File: src/rtl/pc_fetch_pkg.sv
// pc_fetch shared types and constants.
// FSM state codes, fetch step, reset PC and squash flag values.
package pc_fetch_pkg;

  typedef logic [1:0] state_t;

  localparam state_t S_IDLE  = 2'd0;
  localparam state_t S_FETCH = 2'd1;
  localparam state_t S_WAIT  = 2'd2;
  localparam state_t S_DMA   = 2'd3;

  localparam int INSTR_BYTES = 4;

  localparam logic [31:0] RESET_PC_DEFAULT =
    32'h0000_0000;

  localparam logic SQ_NONE = 1'b0;
  localparam logic SQ_PEND = 1'b1;

endpackage

File: src/rtl/pc_fetch_if.sv
// Instruction-memory request/ready + rvalid bus.
// master = fetch stage, slave = memory.
interface pc_fetch_if #(
  parameter int ADDR_W = 32,
  parameter int DATA_W = 32
);
  import pc_fetch_pkg::*;

  logic              req;
  logic [ADDR_W-1:0] addr;
  logic              ready;
  logic              rvalid;
  logic [DATA_W-1:0] rdata;

  modport master (
    output req, addr,
    input  ready, rvalid, rdata
  );

  modport slave (
    input  req, addr,
    output ready, rvalid, rdata
  );

endinterface

File: src/rtl/pc_next_sel.sv
// Next-PC select: aligned branch target, sequential
// increment or hold, plus branch target misalign detect.
module pc_next_sel #(
  parameter int ADDR_W      = 32,
  parameter int INSTR_BYTES = 4
) (
  input  logic [ADDR_W-1:0] pc,
  input  logic              branch_taken,
  input  logic [ADDR_W-1:0] branch_target,
  input  logic              advance,
  output logic [ADDR_W-1:0] pc_next,
  output logic              misalign
);
  import pc_fetch_pkg::*;

  logic [ADDR_W-1:0] tgt;
  logic [ADDR_W-1:0] seq;

  assign tgt = {branch_target[ADDR_W-1:2], 2'b00};
  assign seq = pc + ADDR_W'(INSTR_BYTES);

  assign misalign = branch_taken &&
                    (branch_target[1:0] != 2'b00);

  always_comb begin
    pc_next = pc;
    unique case (1'b1)
      branch_taken:            pc_next = tgt;
      (!branch_taken&&advance): pc_next = seq;
      default:                 pc_next = pc;
    endcase
  end

endmodule

File: src/rtl/pc_fetch.sv
// Instruction fetch stage: PC, single-outstanding fetch,
// redirect/squash. DMA bus arbitration: PC_FETCH_DMA_ARB_EN.
module pc_fetch #(
  parameter int ADDR_W = 32,
  parameter int DATA_W = 32,
  parameter logic [ADDR_W-1:0] RESET_PC =
    ADDR_W'(pc_fetch_pkg::RESET_PC_DEFAULT),
  parameter int INSTR_BYTES = pc_fetch_pkg::INSTR_BYTES
) (
  input  logic              clk,
  input  logic              rst_n,
  input  logic              stall,
  input  logic              branch_taken,
  input  logic [ADDR_W-1:0] branch_target,
  pc_fetch_if.master        imem,
  output logic              instr_valid,
  output logic [DATA_W-1:0] instr,
  output logic [ADDR_W-1:0] instr_pc,
  output logic [ADDR_W-1:0] pc,
  output logic              misalign,
  input  logic              dma_req,
  output logic              dma_gnt
);
  import pc_fetch_pkg::*;

  state_t            state, state_nx;
  logic              squash, squash_nx;
  logic              hold, fire, take;
  logic              drop, adv, dma_on;
  logic              mis_nx;
  logic [ADDR_W-1:0] pc_nx;

`ifdef PC_FETCH_DMA_ARB_EN
  assign dma_on = dma_req;
`else
  logic unused_dma;
  assign unused_dma = dma_req;
  assign dma_on     = 1'b0;
`endif

  // never overwrite an instruction held for a stalled consumer
  assign hold      = stall && instr_valid;
  assign imem.req  = (state == S_FETCH) && !hold;
  assign imem.addr = pc;

  assign fire = imem.req && imem.ready;
  assign take = (state == S_WAIT) && imem.rvalid;
  assign drop = take &&
                ((squash == SQ_PEND) || branch_taken);
  assign adv  = take && !drop;

  pc_next_sel #(
    .ADDR_W      (ADDR_W),
    .INSTR_BYTES (INSTR_BYTES)
  ) u_next (
    .pc            (pc),
    .branch_taken  (branch_taken),
    .branch_target (branch_target),
    .advance       (adv),
    .pc_next       (pc_nx),
    .misalign      (mis_nx)
  );

  always_comb begin
    state_nx  = state;
    squash_nx = squash;
    unique case (state)
      S_IDLE: begin
        if (dma_on)      state_nx = S_DMA;
        else if (!stall) state_nx = S_FETCH;
      end
      S_FETCH: begin
        if (fire) begin
          state_nx = S_WAIT;
          if (branch_taken) squash_nx = SQ_PEND;
        end
      end
      S_WAIT: begin
        if (take) begin
          squash_nx = SQ_NONE;
          if (drop)        state_nx = S_FETCH;
          else if (dma_on) state_nx = S_DMA;
          else if (!stall) state_nx = S_FETCH;
          else             state_nx = S_IDLE;
        end else if (branch_taken) begin
          squash_nx = SQ_PEND;
        end
      end
`ifdef PC_FETCH_DMA_ARB_EN
      S_DMA: begin
        if (!dma_req) state_nx = S_FETCH;
      end
`endif
      default: state_nx = S_IDLE;
    endcase
  end

  always_ff @(posedge clk or negedge rst_n) begin
    if (!rst_n) begin
      state       <= S_IDLE;
      squash      <= SQ_NONE;
      pc          <= RESET_PC;
      instr_valid <= 1'b0;
      instr       <= '0;
      instr_pc    <= '0;
      misalign    <= 1'b0;
    end else begin
      state    <= state_nx;
      squash   <= squash_nx;
      pc       <= pc_nx;
      misalign <= mis_nx;
      if (adv) begin
        instr    <= imem.rdata;
        instr_pc <= pc;
      end
      if (branch_taken) instr_valid <= 1'b0;
      else if (adv)     instr_valid <= 1'b1;
      else if (!stall)  instr_valid <= 1'b0;
    end
  end

`ifdef PC_FETCH_DMA_ARB_EN
  always_ff @(posedge clk or negedge rst_n) begin
    if (!rst_n) dma_gnt <= 1'b0;
    else        dma_gnt <= (state_nx == S_DMA);
  end
`else
  assign dma_gnt = 1'b0;
`endif

endmodule

File: src/flat_wrapper.sv
// flat-port wrapper written by rule: the top's interface ports become plain ports
module pc_fetch_flat import pc_fetch_pkg::*;
#(
  parameter int ADDR_W = 32,
  parameter int DATA_W = 32,
  parameter logic [ADDR_W-1:0] RESET_PC =
    ADDR_W'(pc_fetch_pkg::RESET_PC_DEFAULT),
  parameter int INSTR_BYTES = pc_fetch_pkg::INSTR_BYTES
)
  (clk, rst_n, stall, branch_taken, branch_target, instr_valid, instr, instr_pc, pc, misalign, dma_req, dma_gnt, imem_req, imem_addr, imem_ready, imem_rvalid, imem_rdata);
  pc_fetch_if #(.ADDR_W(ADDR_W), .DATA_W(DATA_W)) imem_i ();
  input  logic clk;
  input  logic rst_n;
  input  logic stall;
  input  logic branch_taken;
  input  logic [ADDR_W-1:0] branch_target;
  output logic instr_valid;
  output logic [DATA_W-1:0] instr;
  output logic [ADDR_W-1:0] instr_pc;
  output logic [ADDR_W-1:0] pc;
  output logic misalign;
  input  logic dma_req;
  output logic dma_gnt;
  output wire logic [$bits(imem_i.req)-1:0] imem_req;
  output wire logic [$bits(imem_i.addr)-1:0] imem_addr;
  input wire logic [$bits(imem_i.ready)-1:0] imem_ready;
  input wire logic [$bits(imem_i.rvalid)-1:0] imem_rvalid;
  input wire logic [$bits(imem_i.rdata)-1:0] imem_rdata;
  assign imem_req = imem_i.req;
  assign imem_addr = imem_i.addr;
  assign imem_i.ready = imem_ready;
  assign imem_i.rvalid = imem_rvalid;
  assign imem_i.rdata = imem_rdata;
  pc_fetch #(.ADDR_W(ADDR_W), .DATA_W(DATA_W), .RESET_PC(RESET_PC), .INSTR_BYTES(INSTR_BYTES)) u_core (.clk(clk), .rst_n(rst_n), .stall(stall), .branch_taken(branch_taken), .branch_target(branch_target), .imem(imem_i), .instr_valid(instr_valid), .instr(instr), .instr_pc(instr_pc), .pc(pc), .misalign(misalign), .dma_req(dma_req), .dma_gnt(dma_gnt));
endmodule
File: config.mk
export PLATFORM = asap7
export DESIGN_NAME = pc_fetch_flat
export DESIGN_NICKNAME = d
export VERILOG_FILES = /design/src/rtl/pc_fetch_pkg.sv /design/src/rtl/pc_fetch_if.sv /design/src/rtl/pc_next_sel.sv /design/src/rtl/pc_fetch.sv /design/src/flat_wrapper.sv
export SDC_FILE = /design/constraint.sdc
export NUM_CORES = 1
export LEC_CHECK = 0
export BUFFER_PORTS_ARGS = -buffer_cell BUFx2_ASAP7_75t_R
export CORE_ASPECT_RATIO = 0.6
export CORE_UTILIZATION = 45
export CORNER = TC
export DETAILED_ROUTE_END_ITERATION = 8
export PLACE_DENSITY = 0.73
export SYNTH_ARGS = -nofsm -noshare
export SYNTH_HDL_FRONTEND = slang
export SYNTH_SLANG_ARGS = --single-unit
File: constraint.sdc
# times in ps, capacitances in fF
create_clock -name clk -period 445 [get_ports clk]
set_clock_uncertainty 20 [all_clocks]
set_input_delay 66.75 -clock clk [delete_from_list [all_inputs] [get_ports clk]]
set_output_delay 66.75 -clock clk [all_outputs]
set_load 3 [all_outputs]
# Word-level counts from Yosys, hierarchy flattened
# Cells that the tools add are included.
totals:
  reg_bits: 101
  input_bits: 71
  wordCells: 46
classes:
  addsub: 1
  eq_ne: 6
  mux: 14
  n_reduce_logical: 18
op_table:
  columns: ["cell", "n"]
  rows:
  - ["$pmux W32 S2", 1]
  - ["$add A32 B3 Y32 const B", 1]
  - ["$logic_and A1 B1 Y1", 8]
  - ["$mux W2", 4]
  - ["$mux W1", 7]
  - ["$pmux W2 S3", 1]
  - ["$reduce_bool A2 Y1", 3]
  - ["$ne A2 B1 Y1 const B", 2]
  - ["$logic_not A1 Y1", 3]
  - ["$ne A3 B1 Y1 const B", 1]
  - ["$reduce_and A3 Y1", 1]
  - ["$eq A2 B1 Y1 const B", 1]
  - ["$eq A2 B2 Y1 const B", 1]
  - ["$logic_not A2 Y1", 1]
  - ["$ne A2 B2 Y1 const B", 1]
  - ["$pmux W1 S2", 1]
  - ["$reduce_and A2 Y1", 1]
  - ["$logic_or A1 B1 Y1", 1]

# Longest topological paths before layout
# Gate-level depths: netlist of run 1.
logic_depth:
  word_depth: 7
  mapped_depth: 7
  depth_no_buf: 5

# Cells and area by module
# A second synthesis of run 1 with hierarchy kept.
unflattened:
  cells_unflattened: 586
  area_unflattened_um2: 81.444
modules_own_cells:
  columns: ["module", "n_inst", "cells_each", "area_per_inst_um2"]
  rows:
  - ["pc_fetch", 1, 398, 60.842]
  - ["pc_next_sel", 1, 188, 20.602]

# Least setup slack after synthesis of run 1
# Ideal clock, no wire load.
synth_timing:
  kind: "register -> register"
  start: "register u_core.pc[6] (netlist: u_core.imem.addr[6])"
  end: "register u_core.pc[30] (netlist: u_core.imem.addr[30])"
  setup_time_ps: 8.6
  arrival_ps: 313.1
  t_required_ps: 416.4
  path_slack_ps: 103.2
  path_stages_with_launch: 8
  synth_period_minus_slack_ps: 341.8
  path_cell_list: "DFFASRHQNx1 > OR5x1 > BUFx6f > OR4x1 > BUFx6f > OR5x1 > AO21x1 > AO221x2"
synth_via:
  elab_chain_len: 2
synth_lines:
  columns: ["item", "line_no", "text"]
  rows:
  - ["from (decl)", "pc_fetch.sv:19", "output logic [ADDR_W-1:0] pc,"]
  - ["from (signal assigned)", "pc_fetch.sv:110", "pc <= pc_nx;"]
  - ["$add A32 B3 Y32", "pc_next_sel.sv:20", "assign seq = pc + ADDR_W'(INSTR_BYTES);"]
  - ["$pmux W32 S2", "pc_next_sel.sv:27", "unique case (1'b1)"]
# No other way between the ends.
# A chain may end at the register's enable or synchronous reset.

# Final worst setup path of run 1
# Ends and elaborated chain as after synthesis.

==> impl_metrics.prom, run 1 <==
# TYPE chip_impl_metric gauge
chip_impl_info{name="worstReg2RegStart",value="u_core.imem.addr[6]"} 1
chip_impl_metric{name="post_synth_num_cell_types",unit=""} 34
chip_impl_metric{name="core_area",unit="um2"} 161
chip_impl_metric{name="die-width",unit="um"} 18.6
chip_impl_metric{name="cap_violations",unit=""} 0
chip_impl_metric{name="timing.critical_path.required",unit="ps"} 488
chip_impl_metric{name="drt_first_iter_violations",unit=""} 124
chip_impl_metric{name="antennaDiodeCount",unit=""} 0
chip_impl_metric{name="critical_path_depth",unit=""} 5
chip_impl_info{name="critical_path.startpoint",value="u_core.imem.addr[6]"} 1
chip_impl_metric{name="ir_worst_vdd",unit="mV"} 4.05
chip_impl_metric{name="global_route_usage_over_all_layers",unit="%"} 9.72
chip_impl_metric{name="drt_m2_wl",unit="um"} 692
chip_impl_metric{name="drive_gt1_share",unit="%"} 41.4
chip_impl_info{name="violations",value="hold timing"} 1
chip_impl_metric{name="wl_per_cell",unit="um"} 2.01
chip_impl_metric{name="effective_utilization_at_floorplan",unit="%"} 46.3
chip_impl_metric{name="placementRows",unit=""} 36
chip_impl_metric{name="timing.critical_path.buf_inv",unit=""} 0
chip_impl_metric{name="num-nets-final",unit=""} 885
chip_impl_metric{name="globalRoutem3Util",unit="%"} 17.3
chip_impl_metric{name="synth_compound_gate_area_share",unit="%"} 19.7
chip_impl_metric{name="grt.m2_usage",unit="%"} 23.9
chip_impl_metric{name="drc",unit=""} 0
chip_impl_metric{name="worst_path_largest_cell_delay",unit="ps"} 84
chip_impl_info{name="clock_tree_root_buffer_cell",value="BUFx4_ASAP7_75t_R"} 1
chip_impl_metric{name="area_delta_synth_final",unit="%"} 26.7
chip_impl_metric{name="cts_made_buffers",unit=""} 9
chip_impl_metric{name="asyncSetResetFlopFracSynth",unit="%"} 100
chip_impl_metric{name="ctsHtreeMaxLevel",unit=""} 3
chip_impl_info{name="postSynth.topFlopCell",value="DFFASRHQNx1_ASAP7_75t_R"} 1
chip_impl_info{name="end_kind",value="flip-flop"} 1
chip_impl_metric{name="simple_gate_share_of_the_synthesized_area",unit="%"} 17.2
chip_impl_metric{name="syn-mean-instance-area",unit="um2"} 0.135
chip_impl_info{name="crit_path_leading_delay_family",value="simple AND/OR/NAND/NOR gates"} 1
chip_impl_info{name="slowest_stage",value="DFFASRHQNx1_ASAP7_75t_R"} 1
chip_impl_metric{name="insertion_delay",unit="ps"} 67
chip_impl_metric{name="place.port_buffers",unit=""} 194
chip_impl_info{name="hold_class",value="input pin to async pin"} 1
chip_impl_info{name="combinational_family_with_the_most_area_after_synthesis",value="compound AO/OA/AOI/OAI gates"} 1
chip_impl_info{name="rsz0062_at_grt",value="no"} 1
chip_impl_metric{name="die-height",unit="um"} 12.0
chip_impl_metric{name="design.die.area",unit="um2"} 222
chip_impl_info{name="cells_traversed_along_the_worst_timing_path",value="OR5x1 > OR4x1 > OR5x1 > AO21x1 > AO221x2"} 1
chip_impl_metric{name="synthesis.yosys.warnings",unit=""} 1
chip_impl_metric{name="ys_ff_latch",unit=""} 97
chip_impl_metric{name="synth-seq-area-share",unit="%"} 49.4
chip_impl_info{name="outcome",value="finished, violations left"} 1
chip_impl_metric{name="m4_length",unit="um"} 242
chip_impl_metric{name="synthXorXnorAreaFrac",unit="%"} 0.431
chip_impl_metric{name="detail-route-antenna-nets",unit=""} 0
chip_impl_metric{name="number_of_global_route_vias_before_repair",unit=""} 5645
chip_impl_metric{name="period_minus_slack",unit="ps"} 380
chip_impl_metric{name="critical_path_arrival",unit="ps"} 423
chip_impl_metric{name="yosysTopAreaCellShare",unit="%"} 49.4
chip_impl_metric{name="io_pins",unit=""} 203
chip_impl_metric{name="grt_pass1_wl",unit="um"} 2760
chip_impl_metric{name="largest_net_degree_at_the_start_of_global_routing",unit=""} 80
chip_impl_metric{name="timing_worst_slew_pin_value",unit="ps"} 232
chip_impl_metric{name="m3_routed_wirelength",unit="um"} 758
chip_impl_metric{name="path_clk_slew",unit="ps"} 31
chip_impl_metric{name="timing.critical_path.fanout_max",unit=""} 9
chip_impl_metric{name="tns",unit="ps"} 0
chip_impl_metric{name="final.hold.worst_slack",unit="ps"} -6.79
chip_impl_metric{name="post-cts-setup-buffer-count",unit=""} 0
chip_impl_metric{name="synthesis.instances",unit=""} 549
chip_impl_info{name="tritoncts",value="done"} 1
chip_impl_metric{name="cts_num_sinks",unit=""} 97
chip_impl_metric{name="first_pass_iters",unit=""} 4
chip_impl_metric{name="dr_total_vias",unit=""} 5994
chip_impl_metric{name="maxClockFrequency",unit="MHz"} 2630
chip_impl_metric{name="synth-adder-area-share",unit="%"} 0
chip_impl_metric{name="leakagePower",unit="nW"} 66.3
chip_impl_metric{name="via_per_inst",unit=""} 6.73
chip_impl_info{name="setup.worst_path.class",value="flip-flop to flip-flop"} 1
chip_impl_metric{name="cts_max_path_buffers",unit=""} 2
chip_impl_info{name="cell_taking_the_most_area_after_synthesis",value="DFFASRHQNx1_ASAP7_75t_R"} 1
chip_impl_metric{name="overall_power",unit="W"} 0.000898
chip_impl_metric{name="totalWireLength",unit="um"} 1790
chip_impl_metric{name="r2r_cells",unit=""} 5
chip_impl_info{name="grt_most_used_layer",value="M2"} 1
chip_impl_metric{name="max-slew-margin-rel",unit="%"} 27.5
chip_impl_metric{name="report.final.hold_viol_count",unit=""} 6
chip_impl_info{name="path_common_cell",value="OR5x1_ASAP7_75t_R"} 1
chip_impl_metric{name="final-max-slew-violation-count",unit=""} 0
chip_impl_metric{name="gp_congestion",unit=""} 0.551
chip_impl_metric{name="placed_cells_incl_taps",unit=""} 860
chip_impl_metric{name="use_m4",unit="%"} 3.77
chip_impl_metric{name="global_route.overflow_total",unit=""} 0
chip_impl_metric{name="post_synth_instance_area",unit="um2"} 74.4
chip_impl_metric{name="finish.cell_count_without_fillers",unit=""} 891
chip_impl_info{name="synth.area.top_cells",value="DFFASRHQNx1_ASAP7_75t_R (49%), INVx1_ASAP7_75t_R (6.2%), BUFx2_ASAP7_75t_R (6.0%)"} 1
chip_impl_metric{name="hpwlAfterDp",unit="um"} 1360
chip_impl_metric{name="power_density",unit="mW/mm2"} 9530
chip_impl_info{name="worstSetupStartpointType",value="flip-flop"} 1
chip_impl_metric{name="setup_viol_count_final",unit=""} 0
chip_impl_metric{name="period_share",unit="%"} 85.4
-- what timing repair did --
action                    4_1_cts  5_1_grt
hold endpoints to repair        7        6
hold buffers                    9        6
gates resized for setup         0        0
-- layer usage --
metal	vias to the layer above	share of wire, %
M1	2178	-
M2	3217	39
M3	489	42
M4	110	14
M5	0	5.4
M6	0	0
M7	-	0
-- state kept, by name, summed over array words and instances (netlist names) --
name and cells:
u_core.instr_valid 1, u_core.squash 1, u_core.instr_pc 30, u_core.state 2
u_core.misalign 1, u_core.imem.addr 30, u_core.instr 32
-- metrics by stage --
stage	hold WS (ps)	util (%)	instance area, um2	setup WS, ps
6_report	-6.79	58.7	94.2	65.0
5_1_grt	0.146	58.7	94.2	60.9
4_1_cts	0.0733	58.4	93.8	70.2
3_5_place_dp	38.2	56.7	91.0	76.4
3_3_place_gp	38.4	56.7	91.0	80.1
2_1_floorplan	25.6	-	78.8	103
-- cells in the mapped netlist (all sizes together) (2+ instances only) --
master and number:
AO21 50, OA21 33, NOR2 10, AO22 3
DFFASRHQN 97, INV 106, OAI21 8, AND4 2
OR4 15, AO221 9, BUF 67, OA222 3
OR2 5, AND3 5, OR3 18, AO32 2
OA211 11, AND2 45, OR5 9, AOI21 10
OAI22 2, XNOR2 2, NAND2 30
-- cells in the final DEF (no fill, tap or decap), types with 11 or more instances in the layout --
| cell type | instances |
|---|---|
| OA21x2_ASAP7_75t_R | 33 |
| AO21x1_ASAP7_75t_R | 50 |
| OR4x1_ASAP7_75t_R | 13 |
| NAND2x1_ASAP7_75t_R | 30 |
| BUFx2_ASAP7_75t_R | 208 |
| INVx1_ASAP7_75t_R | 106 |
| DFFASRHQNx1_ASAP7_75t_R | 97 |
| OA211x2_ASAP7_75t_R | 11 |
| AND2x2_ASAP7_75t_R | 45 |
| TIEHIx1_ASAP7_75t_R | 97 |
| OR3x1_ASAP7_75t_R | 18 |
-- power breakdown --
group	switching, W	internal, W	total (W)
sequential	0.0000438	0.000326	0.000369
combinational	0.000212	0.000167	0.000379
clock	0.0000952	0.0000540	0.000149
-- final cells by class --
class,count,area (um2)
Tap cell,72,2.10
Sequential cell,97,36.8
Multi-Input combinational cell,277,27.8
Tie cell,104,4.55
Clock inverter,6,0.991
Fill cell,878,66.4
Timing Repair Buffer,219,16.2
Clock buffer,10,1.12
Inverter,106,4.64
-- worst reg2reg max path: stages (launching register included) --
cell and delay [ps]:
DFFASRHQNx1_ASAP7_75t_R 84, OR5x1_ASAP7_75t_R 80, OR4x1_ASAP7_75t_R 73, OR5x1_ASAP7_75t_R 61, AO21x1_ASAP7_75t_R 24, AO221x2_ASAP7_75t_R 33
-- cells by family (layout without fill, tap and decap cells) --
| group | count (synthesis) | count (layout) |
|---|---|---|
| simple gates | 140 | 140 |
| buf+inv | 173 | 341 |
| flops | 97 | 97 |
| compound gates | 135 | 135 |
| xor+xnor | 2 | 2 |
| other cells | 2 | 104 |
-- worst paths after layout --
kind,endpoint,slack (ps)
setup reg to reg,u_core.imem.addr[30],65
setup / recovery,u_core.imem.addr[30],65
hold / removal,u_core.instr_pc[9],-7
hold reg to reg,u_core.instr_pc[22],36
max in group asynchronous,u_core.imem.addr[21],266
min in group clk,u_core.imem.addr[21],4
Note: power is estimated with default switching activity, not from simulation.
==> inputs of run 2 (changes only) <==
ABC_AREA = 0   (was not set)
PLACE_DENSITY = 0.72   (was 0.73)
SYNTH_HIERARCHICAL = 1   (was not set)
SYNTH_MINIMUM_KEEP_SIZE = 0   (was not set)
==> run 2 against run 1 <==
Core utilization fell by 1.9 points. Largest cell class unchanged. Setup slack improved by 14 ps. Power rose by 19%. Global-route usage fell by 0.19 points. Non-clock buffer count fell by 3. Hold slack improved by 5.1 ps. Critical endpoint is now u_core/imem.addr[21]. Sequential cell count rose by 4. The flow still finishes with violations (hold timing). Critical path type unchanged. Sequential power rose by 14%. Synthesized cell count rose by 6.7%. Via count rose by 1.8%. Die area rose by 8.2%. Critical path depth did not move.
==> impl_metrics.prom, run 2 <==
# TYPE chip_impl_metric gauge
chip_impl_metric{name="num-nets-final",unit=""} 926
chip_impl_metric{name="cts_repair_resize_count",unit=""} 0
chip_impl_metric{name="cell_internal_pwr",unit="W"} 0.000663
chip_impl_info{name="most-common-layout-cells",value="BUFx2_ASAP7_75t_R (209), INVx1_ASAP7_75t_R (116), DFFASRHQNx1_ASAP7_75t_R (101), TIEHIx1_ASAP7_75t_R (101), AND2x2_ASAP7_75t_R (60)"} 1
chip_impl_metric{name="final-max-slew-violation-count",unit=""} 0
chip_impl_metric{name="timing.critical_path.required",unit="ps"} 475
chip_impl_info{name="hold_class",value="input pin to async pin"} 1
chip_impl_metric{name="m4_length",unit="um"} 246
chip_impl_metric{name="cap_violations",unit=""} 0
chip_impl_metric{name="period_share",unit="%"} 82.2
chip_impl_metric{name="drt_first_iter_violations",unit=""} 184
chip_impl_metric{name="insertion_delay",unit="ps"} 67
chip_impl_metric{name="combPwrFrac",unit="%"} 46.8
chip_impl_metric{name="drc",unit=""} 0
chip_impl_metric{name="cts_num_sinks",unit=""} 101
chip_impl_metric{name="report.final.hold_viol_count",unit=""} 1
chip_impl_metric{name="share_clk_of_total_power",unit="%"} 14.2
chip_impl_metric{name="post_synth_num_cell_types",unit=""} 40
chip_impl_metric{name="placementRows",unit=""} 38
chip_impl_info{name="r2r-end",value="u_core/imem.addr[21]"} 1
chip_impl_metric{name="effective_utilization_at_floorplan",unit="%"} 45.8
chip_impl_metric{name="setup_viol_count_final",unit=""} 0
chip_impl_metric{name="largest_net_degree_at_the_start_of_global_routing",unit=""} 54
chip_impl_metric{name="synth-seq-area-share",unit="%"} 47.0
chip_impl_metric{name="max-slew-margin-rel",unit="%"} 33.8
chip_impl_metric{name="design.die.area",unit="um2"} 241
chip_impl_metric{name="timing.critical_path.fanout_max",unit=""} 17
chip_impl_metric{name="placed_cells_incl_taps",unit=""} 911
chip_impl_metric{name="power_density",unit="mW/mm2"} 10600
chip_impl_metric{name="dr_total_vias",unit=""} 6103
chip_impl_metric{name="cts_made_buffers",unit=""} 9
chip_impl_metric{name="first_pass_iters",unit=""} 4
chip_impl_info{name="worstReg2RegStart",value="u_core/imem.addr[2]"} 1
chip_impl_metric{name="synthesis.yosys.warnings",unit=""} 34
chip_impl_metric{name="core_area",unit="um2"} 178
chip_impl_metric{name="critical_path_arrival",unit="ps"} 396
chip_impl_metric{name="hpwlAfterDp",unit="um"} 1450
chip_impl_info{name="worstSetupStartpointType",value="flip-flop"} 1
chip_impl_metric{name="leakagePower",unit="nW"} 69.7
chip_impl_metric{name="io_pins",unit=""} 203
chip_impl_info{name="tritoncts",value="done"} 1
chip_impl_info{name="clock_tree_root_buffer_cell",value="BUFx4_ASAP7_75t_R"} 1
chip_impl_metric{name="overall_power",unit="W"} 0.00107
chip_impl_metric{name="cts_max_path_buffers",unit=""} 2
chip_impl_metric{name="yosysTopAreaCellShare",unit="%"} 47.0
chip_impl_metric{name="ctsHtreeMaxLevel",unit=""} 3
chip_impl_info{name="synthTopCellsByCount",value="INVx1_ASAP7_75t_R (116), DFFASRHQNx1_ASAP7_75t_R (101), AND2x2_ASAP7_75t_R (60)"} 1
chip_impl_metric{name="post_synth_instance_area",unit="um2"} 81.4
chip_impl_metric{name="grt_pass1_wl",unit="um"} 2840
chip_impl_metric{name="die-height",unit="um"} 12.4
chip_impl_metric{name="synthesis.instances",unit=""} 586
chip_impl_metric{name="global_route_usage_over_all_layers",unit="%"} 9.53
chip_impl_metric{name="wl_per_cell",unit="um"} 2.03
chip_impl_metric{name="gp_congestion",unit=""} 0.554
chip_impl_metric{name="multi_input_area",unit="um2"} 32.8
chip_impl_info{name="setup.worst_path.class",value="flip-flop to flip-flop"} 1
chip_impl_metric{name="number_of_global_route_vias_before_repair",unit=""} 5397
chip_impl_metric{name="final.hold.worst_slack",unit="ps"} -1.68
chip_impl_info{name="end_kind",value="flip-flop"} 1
chip_impl_metric{name="power_switching_share",unit="%"} 38.1
chip_impl_metric{name="seq_power_share",unit="%"} 39.1
chip_impl_metric{name="place.port_buffers",unit=""} 200
chip_impl_info{name="outcome",value="finished, violations left"} 1
chip_impl_metric{name="m3_routed_wirelength",unit="um"} 762
chip_impl_metric{name="ys_ff_latch",unit=""} 101
chip_impl_metric{name="setup.reg_to_reg.worst_slack",unit="ps"} 79
chip_impl_metric{name="area_delta_synth_final",unit="%"} 23.9
chip_impl_metric{name="drive_gt1_share",unit="%"} 47.0
chip_impl_metric{name="drt_m2_wl",unit="um"} 787
chip_impl_info{name="synth.most_common_cell",value="INVx1_ASAP7_75t_R"} 1
chip_impl_metric{name="totalWireLength",unit="um"} 1900
chip_impl_metric{name="area.sequential",unit="um2"} 38.3
chip_impl_metric{name="r2r_cells",unit=""} 5
chip_impl_info{name="mostFrequentLayoutCell",value="BUFx2_ASAP7_75t_R"} 1
chip_impl_info{name="violations",value="hold timing"} 1
chip_impl_metric{name="die-width",unit="um"} 19.4
chip_impl_info{name="postSynth.topFlopCell",value="DFFASRHQNx1_ASAP7_75t_R"} 1
chip_impl_metric{name="maxClockFrequency",unit="MHz"} 2730
chip_impl_info{name="critical_path.startpoint",value="u_core/imem.addr[2]"} 1
chip_impl_metric{name="global_route.overflow_total",unit=""} 0
chip_impl_metric{name="detail-route-antenna-nets",unit=""} 0
chip_impl_metric{name="tns",unit="ps"} 0
chip_impl_info{name="cell_taking_the_most_area_after_synthesis",value="DFFASRHQNx1_ASAP7_75t_R"} 1
chip_impl_metric{name="asyncSetResetFlopFracSynth",unit="%"} 100
chip_impl_metric{name="syn-mean-instance-area",unit="um2"} 0.139
chip_impl_info{name="rsz0062_at_grt",value="no"} 1
chip_impl_info{name="synth.area.top_cells",value="DFFASRHQNx1_ASAP7_75t_R (47%), AND2x2_ASAP7_75t_R (6.4%), INVx1_ASAP7_75t_R (6.2%)"} 1
chip_impl_metric{name="ir_worst_vdd",unit="mV"} 3.42
chip_impl_metric{name="switchingPower",unit="W"} 0.000408
chip_impl_metric{name="via_per_inst",unit=""} 6.52
chip_impl_metric{name="timing_worst_slew_pin_value",unit="ps"} 212
chip_impl_metric{name="antennaDiodeCount",unit=""} 0
chip_impl_metric{name="nFillCells",unit=""} 1036
chip_impl_metric{name="path_clk_slew",unit="ps"} 31
chip_impl_metric{name="period_minus_slack",unit="ps"} 366
chip_impl_metric{name="finish.cell_count_without_fillers",unit=""} 936
chip_impl_info{name="critPathCapture",value="u_core/imem.addr[21]"} 1
-- run 2: cell count changes after synthesis, moves of 9 or more --
cell and delta:
AND4x1_ASAP7_75t_R +25, AND2x2_ASAP7_75t_R +15, OR4x1_ASAP7_75t_R -11, AO21x1_ASAP7_75t_R -36, INVx1_ASAP7_75t_R +10, OR5x1_ASAP7_75t_R -9, BUFx2_ASAP7_75t_R -16, AO21x2_ASAP7_75t_R +37
NAND2x1_ASAP7_75t_R +16, OA211x2_ASAP7_75t_R -9, OR3x1_ASAP7_75t_R -17
-- run 2: through the flow --
| stage | instance area, um2 | hold WS (ps) | util, % | setup slack [ps] |
|---|---|---|---|---|
| 2_1_floorplan | 85.8 | 25.6 | - | 53.8 |
| 3_3_place_gp | 98.3 | 49.2 | 55.3 | 74.7 |
| 3_5_place_dp | 98.3 | 50.0 | 55.3 | 72.9 |
| 4_1_cts | 101 | 0.444 | 56.6 | 82.1 |
| 5_1_grt | 101 | 1.22 | 56.7 | 68.2 |
| 6_report | 101 | -1.68 | 56.7 | 79.2 |
-- run 2: critical path, stage by stage, from the launching register on --
cell                     delay [ps]
DFFASRHQNx1_ASAP7_75t_R          68
INVx1_ASAP7_75t_R                38
AND5x2_ASAP7_75t_R               75
AND3x1_ASAP7_75t_R               75
AND3x4_ASAP7_75t_R               41
OA31x2_ASAP7_75t_R               25
-- run 2: timing repair --
| item | in CTS | in global routing |
|---|---|---|
| setup buffers | 0 | 0 |
| hold buffers | 6 | 3 |
| endpoints found under the hold margin | 6 | 3 |
-- run 2: cell type report --
cell class	instances	area share, %
Inverter	117	5.12
Multi-Input combinational cell	308	32.5
Sequential cell	101	38.0
Clock inverter	5	0.723
Timing Repair Buffer	216	15.9
Tap cell	76	2.20
Tie cell	102	4.42
Clock buffer	11	1.19
-- run 2: worst min path at each step --
| stage | start | to | slack [ps] | cells past startpoint |
|---|---|---|---|---|
| after floorplan | rst_n | u_core/imem.addr[0] | 26 | 0 |
| after global placement | u_core/imem.addr[18] | u_core/instr_pc[18] | 49 | 2 |
| after detailed placement | u_core/imem.addr[14] | u_core/instr_pc[14] | 50 | 2 |
| after CTS | branch_target[19] | u_core/imem.addr[19] | 0.4 | 2 |
| after global routing | branch_target[25] | u_core/imem.addr[25] | 1 | 2 |
| final | rst_n | u_core/instr[12] | -2 | 2 |
-- run 2: kinds of logic (layout without fill, tap and decap cells) --
kind of cell	Yosys count	count (layout)	share of synthesized area, %
DFF	101	101	47.0
AOI/OAI and AO/OA	110	110	15.1
other	2	102	0.107
and+or+nand+nor	182	182	21.9
buffers and inverters	175	349	12.6
xor gates and xnor gates	16	16	3.26
-- run 2: power by group through the flow --
stage	Sequential, W	Combinational [W]	Clock (W)
after floorplan	0.000424	0.000350	0
after global placement	0.000426	0.000500	0
after detailed placement	0.000427	0.000502	0
after CTS	0.000419	0.000504	0.000154
after global routing	0.000424	0.000525	0.000162
final	0.000419	0.000501	0.000152
-- run 2: metal layers --
metal  GRT usage, %  vias up  part of all wire (%)
M1                -     2261                     -
M2             24.4     3286                    41
M3             15.4      437                    40
M4             4.64      119                    13
M5             3.24        0                   5.5
M6                0        0                     0
M7                0        -                     0
==> inputs of run 3 (changes only) <==
PLACE_DENSITY = 0.75   (was 0.72)
clock period = 310 ps   (was 445 ps; I/O delays follow)
==> run 3 against run 2 <==
The run ends with setup timing unresolved. Sequential cell count is the same. Critical path depth grew 3. Combinational power grew 56%. Highest routed layer unchanged. Critical endpoint is now u_core/imem.addr[15]. Routed wire length grew 10%. Cell area grew 12%. Sequential share of layout area shrank 4.2 points. Power grew 50%. Count of clock-buffer cells in the layout shrank 1. Global-route usage grew 1.1 points. Via count grew 11%. First-iteration DRC count grew 6.5%. Setup slack lost 92 ps.
==> impl_metrics.prom, run 3 (synthesized netlist as in run 2, its figures left out) <==
# TYPE chip_impl_metric gauge
chip_impl_metric{name="gp_congestion",unit=""} 0.565
chip_impl_info{name="r2r-end",value="u_core/imem.addr[15]"} 1
chip_impl_metric{name="wl_per_cell",unit="um"} 1.96
chip_impl_info{name="tritoncts",value="done"} 1
chip_impl_info{name="hold_class",value="input pin to async pin"} 1
chip_impl_metric{name="grt_pass1_wl",unit="um"} 3200
chip_impl_metric{name="worst_path_largest_cell_delay",unit="ps"} 75
chip_impl_info{name="mostFrequentLayoutCell",value="BUFx2_ASAP7_75t_R"} 1
chip_impl_info{name="most-common-layout-cells",value="BUFx2_ASAP7_75t_R (282), INVx1_ASAP7_75t_R (115), DFFASRHQNx1_ASAP7_75t_R (101), TIEHIx1_ASAP7_75t_R (101), AND2x2_ASAP7_75t_R (59)"} 1
chip_impl_metric{name="place.port_buffers",unit=""} 200
chip_impl_metric{name="totalWireLength",unit="um"} 2090
chip_impl_metric{name="cts_num_sinks",unit=""} 101
chip_impl_info{name="end_kind",value="flip-flop"} 1
chip_impl_info{name="violations",value="setup timing"} 1
chip_impl_info{name="rsz0062_at_grt",value="yes"} 1
chip_impl_metric{name="setup.reg_to_reg.worst_slack",unit="ps"} -13
chip_impl_metric{name="hpwlAfterDp",unit="um"} 1570
chip_impl_metric{name="core_area",unit="um2"} 178
chip_impl_metric{name="setup_viol_count_final",unit=""} 29
chip_impl_metric{name="antennaDiodeCount",unit=""} 0
chip_impl_metric{name="cts_made_buffers",unit=""} 9
chip_impl_metric{name="worst_slack",unit="ps"} -12.9
chip_impl_metric{name="overall_power",unit="W"} 0.00161
chip_impl_info{name="worstSetupStartpointType",value="flip-flop"} 1
chip_impl_info{name="critical_path.startpoint",value="u_core/state[0]"} 1
chip_impl_metric{name="design.die.area",unit="um2"} 241
chip_impl_metric{name="period_share",unit="%"} 104
chip_impl_metric{name="max-slew-margin-rel",unit="%"} 68.0
chip_impl_metric{name="io_pins",unit=""} 203
chip_impl_info{name="setup.worst_path.class",value="flip-flop to flip-flop"} 1
chip_impl_metric{name="global_route_usage_over_all_layers",unit="%"} 10.6
chip_impl_metric{name="report.final.hold_viol_count",unit=""} 0
chip_impl_metric{name="dr_total_vias",unit=""} 6765
chip_impl_metric{name="critical_path_arrival",unit="ps"} 355
chip_impl_metric{name="effective_utilization_at_floorplan",unit="%"} 45.8
chip_impl_metric{name="ir_worst_vdd",unit="mV"} 4.93
chip_impl_metric{name="area_delta_synth_final",unit="%"} 39.1
chip_impl_metric{name="power_density",unit="mW/mm2"} 14200
chip_impl_metric{name="detail-route-antenna-nets",unit=""} 0
chip_impl_metric{name="path_clk_slew",unit="ps"} 33
chip_impl_metric{name="tns",unit="ps"} -143
chip_impl_metric{name="placementRows",unit=""} 38
chip_impl_metric{name="timing.critical_path.fanout_max",unit=""} 11
chip_impl_info{name="slowest_stage",value="DFFASRHQNx1_ASAP7_75t_R"} 1
chip_impl_metric{name="insertion_delay",unit="ps"} 70
chip_impl_metric{name="final-max-slew-violation-count",unit=""} 0
chip_impl_metric{name="cap_violations",unit=""} 0
chip_impl_metric{name="die-height",unit="um"} 12.4
chip_impl_metric{name="drc",unit=""} 0
chip_impl_metric{name="drt_first_iter_violations",unit=""} 196
chip_impl_info{name="worstReg2RegStart",value="u_core/state[0]"} 1
chip_impl_metric{name="first_pass_iters",unit=""} 4
chip_impl_info{name="cells_traversed_along_the_worst_timing_path",value="NAND2x1 > OR4x1 > INVx6 > BUFx3 > BUFx12f > AND4x1 > XOR2x1 > AO21x2"} 1
chip_impl_metric{name="ctsHtreeMaxLevel",unit=""} 3
chip_impl_metric{name="die-width",unit="um"} 19.4
chip_impl_metric{name="via_per_inst",unit=""} 6.35
chip_impl_metric{name="timing.critical_path.required",unit="ps"} 342
chip_impl_metric{name="cts_max_path_buffers",unit=""} 2
chip_impl_metric{name="maxClockFrequency",unit="MHz"} 3100
chip_impl_info{name="outcome",value="finished, violations left"} 1
chip_impl_metric{name="timing_worst_slew_pin_value",unit="ps"} 103
chip_impl_metric{name="number_of_global_route_vias_before_repair",unit=""} 6372
chip_impl_metric{name="drive_gt1_share",unit="%"} 54.6
chip_impl_info{name="clock_tree_root_buffer_cell",value="BUFx4_ASAP7_75t_R"} 1
chip_impl_metric{name="largest_net_degree_at_the_start_of_global_routing",unit=""} 42
chip_impl_metric{name="global_route.overflow_total",unit=""} 0
chip_impl_metric{name="num-nets-final",unit=""} 1056
chip_impl_metric{name="r2r_cells",unit=""} 8
chip_impl_metric{name="leakagePower",unit="nW"} 87.3
chip_impl_metric{name="period_minus_slack",unit="ps"} 323
run 3: changes by cell type in the layout (fill, tap and decap cells not counted), moves of 3 or more:
cell | previous run | this run
BUFx2_ASAP7_75t_R | 209 | 282
BUFx3_ASAP7_75t_R | 5 | 53
AND3x1_ASAP7_75t_R | 13 | 10
BUFx6f_ASAP7_75t_R | 3 | 7
BUFx12f_ASAP7_75t_R | 0 | 4
AND3x4_ASAP7_75t_R | 2 | 5
INVx4_ASAP7_75t_R | 3 | 0
run 3: critical path, delay by kind of cell (launching register included):
kind / cells / cell delay (ps)
simple gates: 3 / 101
xor+xnor: 1 / 23
flops: 1 / 75
compound gates: 1 / 21
buf+inv: 3 / 62
run 3: through the flow:
| stage | setup WS, ps | hold slack (ps) | utilization (%) | cells | area, um2 |
|---|---|---|---|---|---|
| after CTS | -12.2 | 1.44 | 63.1 | 1061 | 112 |
| final | -12.9 | 2.16 | 63.7 | 1066 | 113 |
| after global routing | -20.9 | 0.375 | 63.7 | 1066 | 113 |
| after detailed placement | -12.4 | 35.7 | 58.2 | 962 | 104 |
| after global placement | -10.9 | 35.4 | 58.2 | 962 | 104 |
| after floorplan | -58.0 | 5.34 | - | 686 | 86.6 |
run 3: worst max path at each step:
stage | end | slack (ps) | cells past startpoint
after floorplan | u_core/imem.addr[17] | -58 | 10
after global placement | u_core/imem.addr[17] | -11 | 7
after detailed placement | u_core/imem.addr[17] | -12 | 7
after CTS | u_core/imem.addr[17] | -12 | 7
after global routing | u_core/imem.addr[17] | -21 | 7
final | u_core/imem.addr[15] | -13 | 8
run 3: what timing repair did:
action,in CTS,in global routing
hold endpoints to repair,88,3
resized for setup,5,12
setup buffers,3,2
hold buffers,80,3
pin swaps,13,6
endpoints found under the setup margin,50,56
run 3: where the power goes:
group | leakage (nW) | internal, W | total (W) | switching (W)
logic | 67.7 | 0.000362 | 0.000782 | 0.000420
clock network | 2.35 | 0.0000816 | 0.000232 | 0.000150
registers | 17.2 | 0.000550 | 0.000599 | 0.0000488
run 3: final cells by class:
class                   instances  area, um2
clock buffers                  10       1.12
repair buffers                346       27.3
tie cells                     102       4.46
well taps                      76       2.22
multi-input cells             308       33.6
inverters                     117       5.21
clock inverters                 6       1.11
fillers                       956       64.6
flip-flops and latches        101       38.3
run 3: metal layers:
| metal | vias up | global-route usage (%) | wire length (um) |
|---|---|---|---|
| M7 | - | 0 | 0 |
| M6 | 0 | 0 | 0 |
| M5 | 0 | 2.73 | 88 |
| M4 | 111 | 4.89 | 311 |
| M3 | 568 | 19.1 | 900 |
| M2 | 3563 | 25.9 | 791 |
| M1 | 2523 | - | - |
